File: config.mk
export PLATFORM = ihp-sg13g2
export DESIGN_NAME = pulse_to_level
export DESIGN_NICKNAME = d
export VERILOG_FILES = /design/src/rtl/button_pkg.sv /design/src/rtl/sat_counter.sv /design/src/rtl/pulse_to_level.sv
export SDC_FILE = /design/constraint.sdc
export NUM_CORES = 1
export LEC_CHECK = 0
export ABC_CLOCK_PERIOD_IN_PS = 2050
export BUFFER_PORTS_ARGS = -buffer_cell sg13g2_buf_4
export CORE_AREA = 24 24 87 90
export CTS_CLUSTER_SIZE = 8
export DETAILED_ROUTE_END_ITERATION = 10
export DIE_AREA = 0 0 111 114
export PLACE_DENSITY = 0.53
export SYNTH_ARGS = -nofsm -noshare
export SYNTH_HDL_FRONTEND = slang
export SYNTH_HIERARCHICAL = 1
export SYNTH_SLANG_ARGS = --single-unit
File: constraint.sdc
create_clock -name clk -period 2.05 [get_ports clk]
set_clock_uncertainty 0.05 [all_clocks]
set_input_delay 0.5125 -clock clk [delete_from_list [all_inputs] [get_ports clk]]
set_output_delay 0.5125 -clock clk [all_outputs]
set_load 0.05 [all_outputs]
File: src/rtl/button_pkg.sv
// Shared definitions for the button event path: FSM state encoding and the
// default LED indication timing used by pulse_to_level.
package button_pkg;

   typedef logic [1:0] state_t;

   localparam state_t S_IDLE = 2'd0;
   localparam state_t S_HOLD = 2'd1;
   localparam state_t S_GAP  = 2'd2;

   localparam int DEF_HOLD_CYCLES = 4;
   localparam int DEF_GAP_CYCLES  = 2;
   localparam int DEF_PEND_W      = 3;

   function automatic int max_int(input int a, input int b);
      return (a > b) ? a : b;
   endfunction

endpackage

File: src/rtl/sat_counter.sv
// Up/down counter that saturates at both ends; a blocked increment at the top
// raises a one-cycle overflow flag. Simultaneous inc and dec cancel.
module sat_counter #(
   parameter int W = 3
) (
   input  logic         clk,
   input  logic         rst_n,
   input  logic         i_inc,
   input  logic         i_dec,
   output logic [W-1:0] o_cnt,
   output logic         o_overflow
);

   localparam logic [W-1:0] CNT_MAX = '1;

   logic [W-1:0] r_cnt;
   logic         r_overflow;

   // NOTE: sequential state uses non-blocking assignments so every register
   // samples the pre-edge values of the others, independent of block order.
   always_ff @(posedge clk or negedge rst_n) begin
      if (!rst_n) begin
         r_cnt      <= '0;
         r_overflow <= 1'b0;
      end else begin
         r_overflow <= 1'b0;
         if (i_inc && !i_dec) begin
            if (r_cnt == CNT_MAX) r_overflow <= 1'b1;
            else                  r_cnt      <= r_cnt + 1'b1;
         end else if (i_dec && !i_inc && (r_cnt != '0)) begin
            r_cnt <= r_cnt - 1'b1;
         end
      end
   end

   assign o_cnt      = r_cnt;
   assign o_overflow = r_overflow;

endmodule

File: src/rtl/pulse_to_level.sv
// Stretches one-clock event pulses into HOLD_CYCLES-wide levels separated by at
// least GAP_CYCLES low cycles; events arriving mid-pulse are queued.
module pulse_to_level
   import button_pkg::*;
#(
   parameter int HOLD_CYCLES = DEF_HOLD_CYCLES,
   parameter int GAP_CYCLES  = DEF_GAP_CYCLES,
   parameter int PEND_W      = DEF_PEND_W
) (
   input  logic              clk,
   input  logic              rst_n,
   input  logic              pulse_in,
   output logic              level_out,
   output logic              busy,
   output logic [PEND_W-1:0] pend_cnt,
   output logic              overflow
);

   localparam int DUR_W = $clog2(max_int(HOLD_CYCLES, GAP_CYCLES) + 1);
   localparam logic [DUR_W-1:0] DUR_HOLD = DUR_W'(HOLD_CYCLES);
   localparam logic [DUR_W-1:0] DUR_GAP  = DUR_W'(GAP_CYCLES);
   localparam logic [DUR_W-1:0] DUR_ONE  = DUR_W'(1);

   state_t           r_state;
   logic [DUR_W-1:0] r_dur;
   logic             r_level;
   logic             r_busy;

   state_t           w_state_nxt;
   logic [DUR_W-1:0] w_dur_nxt;
   logic             w_dur_last;
   logic             w_pend_any;
   logic             w_start_new;
   logic             w_consume;
   logic             w_inc;
   logic [PEND_W-1:0] w_pend_cnt;
   logic             w_overflow;

   assign w_dur_last = (r_dur == DUR_ONE);
   assign w_pend_any = (w_pend_cnt != '0);

   // An idle pulse with an empty queue starts HOLD directly; any other pulse is queued.
   assign w_start_new = (r_state == S_IDLE) && pulse_in && !w_pend_any;
   assign w_inc       = pulse_in && !w_start_new;
   assign w_consume   = w_pend_any &&
                        ((r_state == S_IDLE) || ((r_state == S_GAP) && w_dur_last));

   // NOTE: every always_comb output gets a default first so no path leaves it
   // unassigned, which would otherwise infer a latch.
   always_comb begin
      w_state_nxt = r_state;
      w_dur_nxt   = (r_dur != '0) ? (r_dur - DUR_ONE) : r_dur;
      case (r_state)
         S_IDLE: begin
            w_dur_nxt = '0;
            if (pulse_in || w_pend_any) begin
               w_state_nxt = S_HOLD;
               w_dur_nxt   = DUR_HOLD;
            end
         end
         S_HOLD: begin
            if (w_dur_last) begin
               w_state_nxt = S_GAP;
               w_dur_nxt   = DUR_GAP;
            end
         end
         S_GAP: begin
            if (w_dur_last) begin
               if (w_pend_any) begin
                  w_state_nxt = S_HOLD;
                  w_dur_nxt   = DUR_HOLD;
               end else begin
                  w_state_nxt = S_IDLE;
                  w_dur_nxt   = '0;
               end
            end
         end
         default: begin
            w_state_nxt = S_IDLE;
            w_dur_nxt   = '0;
         end
      endcase
   end

   always_ff @(posedge clk or negedge rst_n) begin
      if (!rst_n) begin
         r_state <= S_IDLE;
         r_dur   <= '0;
         r_level <= 1'b0;
         r_busy  <= 1'b0;
      end else begin
         r_state <= w_state_nxt;
         r_dur   <= w_dur_nxt;
         r_level <= (w_state_nxt == S_HOLD);
         r_busy  <= (w_state_nxt != S_IDLE);
      end
   end

   sat_counter #(
      .W (PEND_W)
   ) u_pend (
      .clk        (clk),
      .rst_n      (rst_n),
      .i_inc      (w_inc),
      .i_dec      (w_consume),
      .o_cnt      (w_pend_cnt),
      .o_overflow (w_overflow)
   );

   assign level_out = r_level;
   assign busy      = r_busy;
   assign pend_cnt  = w_pend_cnt;
   assign overflow  = w_overflow;

endmodule
== After elaboration in Yosys (flattened, before gate mapping) ==
Cells that the tools add are included.

* Flip-flop bits (word level): 11
* Latch bits: 0
* Bits in writable memories: 0
* Memory bits (read-only): 0
* Input bits: 3
* Output and inout port bits: 6
* Word-level logic and storage cells: 51
* Memories kept: 0

* Add/sub/neg operators: 3
* Multiply operators: 0
* Divide/modulo/power cells: 0
* Magnitude comparators: 0
* Equality and inequality tests: 6
* Shift operators: 0
* Muxes and demuxes: 16
* Bitwise gates (word level): 0
* Reductions and logical operators: 20

{| class="wikitable"
|+ Operators by type and width
! kind !! count
|-
| 2-to-1 mux 3 bit || 8
|-
| one-hot mux 3 bit (3 select lines) || 1
|-
| logical AND 1 bit || 8
|-
| 2-to-1 mux 2 bit || 3
|-
| one-hot mux 2 bit (3 select lines) || 1
|-
| nonzero test 3 bit || 2
|-
| subtractor 3 x 1 -> 3 bit, second input constant || 2
|-
| equality test 2 x 1 -> 1 bit, second input constant || 2
|-
| logical NOT 1 bit || 4
|-
| nonzero test 2 bit || 2
|-
| adder 3 x 1 -> 3 bit, second input constant || 1
|-
| equality test 3 x 1 -> 1 bit, second input constant || 1
|-
| equality test 3 bit, second input constant || 1
|-
| 2-to-1 mux 1 bit || 3
|-
| equality test 2 bit, second input constant || 1
|-
| logical NOT 2 bit || 1
|-
| logical OR 1 bit || 2
|-
| != test 2 bit, second input constant || 1
|-
| AND reduction 2 bit || 1
|}

== Logic depth before layout (Yosys ltp) ==
* Depth after elaboration: 10
* Depth in mapped cells: 6
* Mapped depth without buffers: 6

== By module ==
The synthesis kept the hierarchy.

{| class="wikitable"
|+ By module, submodules not included
! module !! instances !! cells an instance !! area each (um^2) !! seq. area each (um^2)
|-
| pulse_to_level || 1 || 38 || 631.4 || 293.9
|-
| sat_counter || 1 || 22 || 404.6 || 196.0
|}

== Worst setup path after synthesis ==
OpenSTA, ideal clock, no wires.

* Kind: flip-flop to flip-flop
* Start point: register u_pend.r_cnt[1], in the netlist u_pend/o_cnt[1]
* End point: register u_pend.r_cnt[1], in the netlist u_pend/o_cnt[1]
* Setup time: 0.125 ns
* Data arrival time: 1.128 ns
* Data required time: 1.875 ns
* Slack: 0.748 ns
* Cell stages (with the launch flop): 7
* Path buffers: 0
* Clock period less this slack: 1.302 ns
* Path through: dfrbpq_1 or3_2 nor3_1 nor2b_1 nor2b_2 nand2b_2 mux4_1

* Longest elaborated chain between the ends: 10
* Elaborated cells between the ends (all ways): 20
* Classes of those cells: add/sub (2); eq/ne (2); mux (3); reduce/logical (13)

{| class="wikitable"
|+ Ends and longest elaborated chain
! what !! line !! text
|-
| from (decl) || sat_counter.sv:16 || <nowiki>logic [W-1:0] r_cnt;</nowiki>
|-
| from (signal assigned) || sat_counter.sv:29 || <nowiki>else r_cnt <= r_cnt + 1'b1;</nowiki>
|-
| from (signal assigned) || sat_counter.sv:31 || <nowiki>r_cnt <= r_cnt - 1'b1;</nowiki>
|-
| nonzero test 3 bit * || pulse_to_level.sv:40 || <nowiki>assign w_pend_any = (w_pend_cnt != '0);</nowiki>
|-
| logical NOT 1 bit * || pulse_to_level.sv:43 || <nowiki>assign w_start_new = (r_state == S_IDLE) && pulse_in && !w_pend_any;</nowiki>
|-
| logical AND 1 bit * || pulse_to_level.sv:43 ||
|-
| logical NOT 1 bit * || pulse_to_level.sv:44 || <nowiki>assign w_inc = pulse_in && !w_start_new;</nowiki>
|-
| logical AND 1 bit * || pulse_to_level.sv:44 ||
|-
| net w_inc || pulse_to_level.sv:35 || <nowiki>logic w_inc;</nowiki>
|-
| logical NOT 1 bit || sat_counter.sv:30 || <nowiki>end else if (i_dec && !i_inc && (r_cnt != '0)) begin</nowiki>
|-
| logical AND 1 bit (2 in series) || sat_counter.sv:30 ||
|-
| nonzero test 2 bit (no line) || - ||
|-
| AND reduction 2 bit (no line) || - ||
|}

Mark *: on every way through the listed nets, which the timed path passes. The rest lies on a longest branch. The select of a mux whose other input is x is not followed.
A chain may end at the register's enable or synchronous reset.

== Worst setup path in the final report ==
* Start point: register r_dur[0]
* End point: register u_pend.r_cnt[1], in the netlist u_pend/o_cnt[1]

* Longest elaborated chain between the ends: 8
* Elaborated cells between the ends (all ways): 12
* Classes of those cells: eq/ne (2); mux (1); reduce/logical (9)

{| class="wikitable"
|+ Ends and longest elaborated chain
! what !! line !! text
|-
| from (decl) || pulse_to_level.sv:25 || <nowiki>logic [DUR_W-1:0] r_dur;</nowiki>
|-
| from (signal assigned) || pulse_to_level.sv:93 || <nowiki>r_dur <= w_dur_nxt;</nowiki>
|-
| equality test 3 x 1 -> 1 bit * || pulse_to_level.sv:39 || <nowiki>assign w_dur_last = (r_dur == DUR_ONE);</nowiki>
|-
| logical AND 1 bit * || pulse_to_level.sv:46 || <nowiki>((r_state == S_IDLE) || ((r_state == S_GAP) && w_dur_last));</nowiki>
|-
| logical OR 1 bit * || pulse_to_level.sv:46 ||
|-
| logical AND 1 bit * || pulse_to_level.sv:45 || <nowiki>assign w_consume = w_pend_any &&</nowiki>
|-
| net w_consume || pulse_to_level.sv:34 || <nowiki>logic w_consume;</nowiki>
|-
| logical NOT 1 bit or logical AND 1 bit (tied branches) || sat_counter.sv:27, sat_counter.sv:30 ||
|-
| logical AND 1 bit, on equally long branches || sat_counter.sv:27, sat_counter.sv:30 ||
|-
| != test 2 bit (no line) or nonzero test 2 bit (tied branches) || - ||
|-
| AND reduction 2 bit (no line) || - ||
|}

Mark *: on every way through the listed nets, which the timed path passes. The rest lies on a longest branch.

==> flow_summary.ini <==
[cells_and_area]
multi_input_area_um2 = 495.3
diodes = 0
fill_cells = 260
seqCellArea_um2 = 489.9
layout.nets = 78
final_area_um2 = 1178
layout-drive-gt1-share_pct = 21.92
area_delta_synth_final_pct = 13.66
fin_cells = 73

[floorplan]
die_w_um = 111
die_area_um2 = 12650
core_area_um2 = 3803
start_util_pct = 27.24
ioPinCount = 9
die_y_um = 114
rows = 16
n_tap_cell = 0

[clock_network]
ctsHoldBuffers = 0
cts_tree = done
insertion_delay_ps = 150
cts_sinks = 10
cts_buffer_depth = 2
clkTransAtPathRegs_ps = 50
post-cts-setup-buffers = 0
cts-root-buf = buf_2
htreeDepth = 1
cts-buffers-inserted = 3
cts_resized = 0

[yosys]
synth_nets = 63
avgSynthCellArea_um2 = 17.27
syn_inst = 60
yosysWarnings = 4
seq_area_frac_synth_pct = 47.29
synth_cell_type_count = 26
synthesis.area_um2 = 1036
ys_ff_latch = 10

[setup_path]
critical_path_arrival_ps = 1270
critical_path_class = reg2reg
worst-path-max-fanout = 7
cp-end-kind = flip-flop
cp-start-kind = flip-flop
worstPathRequired_ps = 2040

[timing]
max_freq_ghz = 0.7807
fin_crit_sh_pct = 62.48
max_slew.worst_pin.slew_ps = 221.8
rsz0062_at_grt = false
setup_violations = 0
hold_violations = 0
drv_fanout = 0
period_needed_ps = 1281
fin_tns_setup_ps = 0
worst_slack_ps = 769.2
slew-limit-headroom_pct = 91.15
drv_slew = 0

[grt]
grt_pass1_wl_um = 2829
grt_max_degree = 9
grt_pass1_vias = 484
grt-ovfl-total = 0
gr-usage-all-layers_pct = 2.030
antenna_found_initial = 0

[placed_design]
place.detailed.hpwl_um = 1319
place_area_um2 = 1150
dp_slack_ps = 673.7
dpl.cell_count = 70
gp_congestion = 0.4722
io_buffers = 8

[routing]
dr.first_iter.drc_count = 82
wl_per_cell_um = 22.70
dr_total_vias = 464
drc_errors = 0
wl_um = 1657
vias_per_cell = 6.356
first_pass_iters = 4
ant_nets = 0

[status]
outcome = completed

[power]
p_sw_share_pct = 32.90
seqPwrFrac_pct = 55.8
p_leak_nw = 167.2
p_sw_w = 0.0002395
cellInternalPower_w = 0.0004884
p_comb_share_pct = 35.4
p_per_area_nw_per_um2 = 618.3
power.ir.vdd_worst_uv = 773.9
p_clk_share_pct = 8.8

[flow_run]
cap_viol_max_count = 0

[worst_hold_path]
hp-class = reg2reg
[metrics by stage]
stage               hold slack [ps]  total power (W)  util [%]
finish                        313.4        0.0007281     30.96
global route                  338.0        0.0007754     30.96
CTS                           308.9        0.0007319     30.96
detailed placement            295.9        0.0006692     30.25
global placement              288.1        0.0006694     30.25
floorplan                     252.7        0.0005949         -
[state kept, by name, indices dropped and copies added (netlist names)]
| name | count |
|---|---|
| busy | 1 |
| r_dur | 3 |
| r_state | 2 |
| u_pend/o_cnt | 3 |
| u_pend/o_overflow | 1 |
[cell type report]
type,count,area share (%)
Inverter,5,2.311
Timing Repair Buffer,11,11.71
Clock buffer,3,2.311
Sequential cell,10,41.60
Multi-Input combinational cell,44,42.06
[worst paths after layout]
kind / start / to / slack [ps] / depth (start not counted)
hold / removal: r_dur[0] / r_dur[0] / 310 / 1
setup reg to reg: r_dur[0] / u_pend/o_cnt[1] / 770 / 6
min in group asynchronous: rst_n / u_pend/o_overflow / 480 / 1
max in group asynchronous: rst_n / busy / 1180 / 2
hold reg to reg: r_dur[0] / r_dur[0] / 310 / 1
setup / recovery: r_dur[0] / u_pend/o_cnt[1] / 770 / 6
[cell usage after synthesis, drive strengths merged]
cell / count / area, um2
or2: 1 / 9.072
inv: 5 / 27.22
mux4: 1 / 38.10
o21ai: 8 / 72.58
nand4: 1 / 10.89
nor2b: 3 / 30.84
or3: 2 / 27.22
nor4: 2 / 32.66
or4: 1 / 14.52
and4: 1 / 14.52
nand3: 1 / 9.072
buf: 1 / 23.59
nand2b: 4 / 41.73
nor3: 5 / 45.36
a21oi: 2 / 18.14
xnor2: 1 / 14.52
dfrbpq: 10 / 489.9
a221oi: 3 / 43.55
and3: 1 / 12.70
nor2: 4 / 32.66
and2: 3 / 27.22
[power by group through the flow]
stage | clock, W | combinational, W | sequential (W)
after CTS | 0.0000671 | 0.000260 | 0.000405
final | 0.0000643 | 0.000258 | 0.000406
after global routing | 0.0000760 | 0.000285 | 0.000414
after detailed placement | 0 | 0.000261 | 0.000408
after global placement | 0 | 0.000260 | 0.000409
after floorplan | 0 | 0.000147 | 0.000448
[worst max-delay path: stages (launching register included)]
cell,delay (ps)
dfrbpq_1,260
inv_1,100
o21ai_1,160
and3_1,190
nor2b_1,140
and2_1,110
mux4_1,160
[cells by family after synthesis]
family / after synthesis / synth area share, %
simple gates: 29 / 29.77
compound gates: 13 / 12.96
flops: 10 / 47.29
buf+inv: 6 / 4.904
xor+xnor: 1 / 1.401
mux: 1 / 3.678
[routing by layer]
metal	wire, um	global-route usage, %	vias up
Metal5	0	0	-
Metal4	0	0	0
Metal3	768	3.240	0
Metal2	889	5.129	210
Metal1	-	-	254
[cell usage in the layout, fill, tap and decap left out, drive strengths merged, types with 3 or more instances in the layout]
cell,n
buf,14
dfrbpq,10
o21ai,8
nor3,5
inv,5
nor2,4
nand2b,4
a221oi,3
and2,3
nor2b,3
Power figures use the tool's default switching activity.
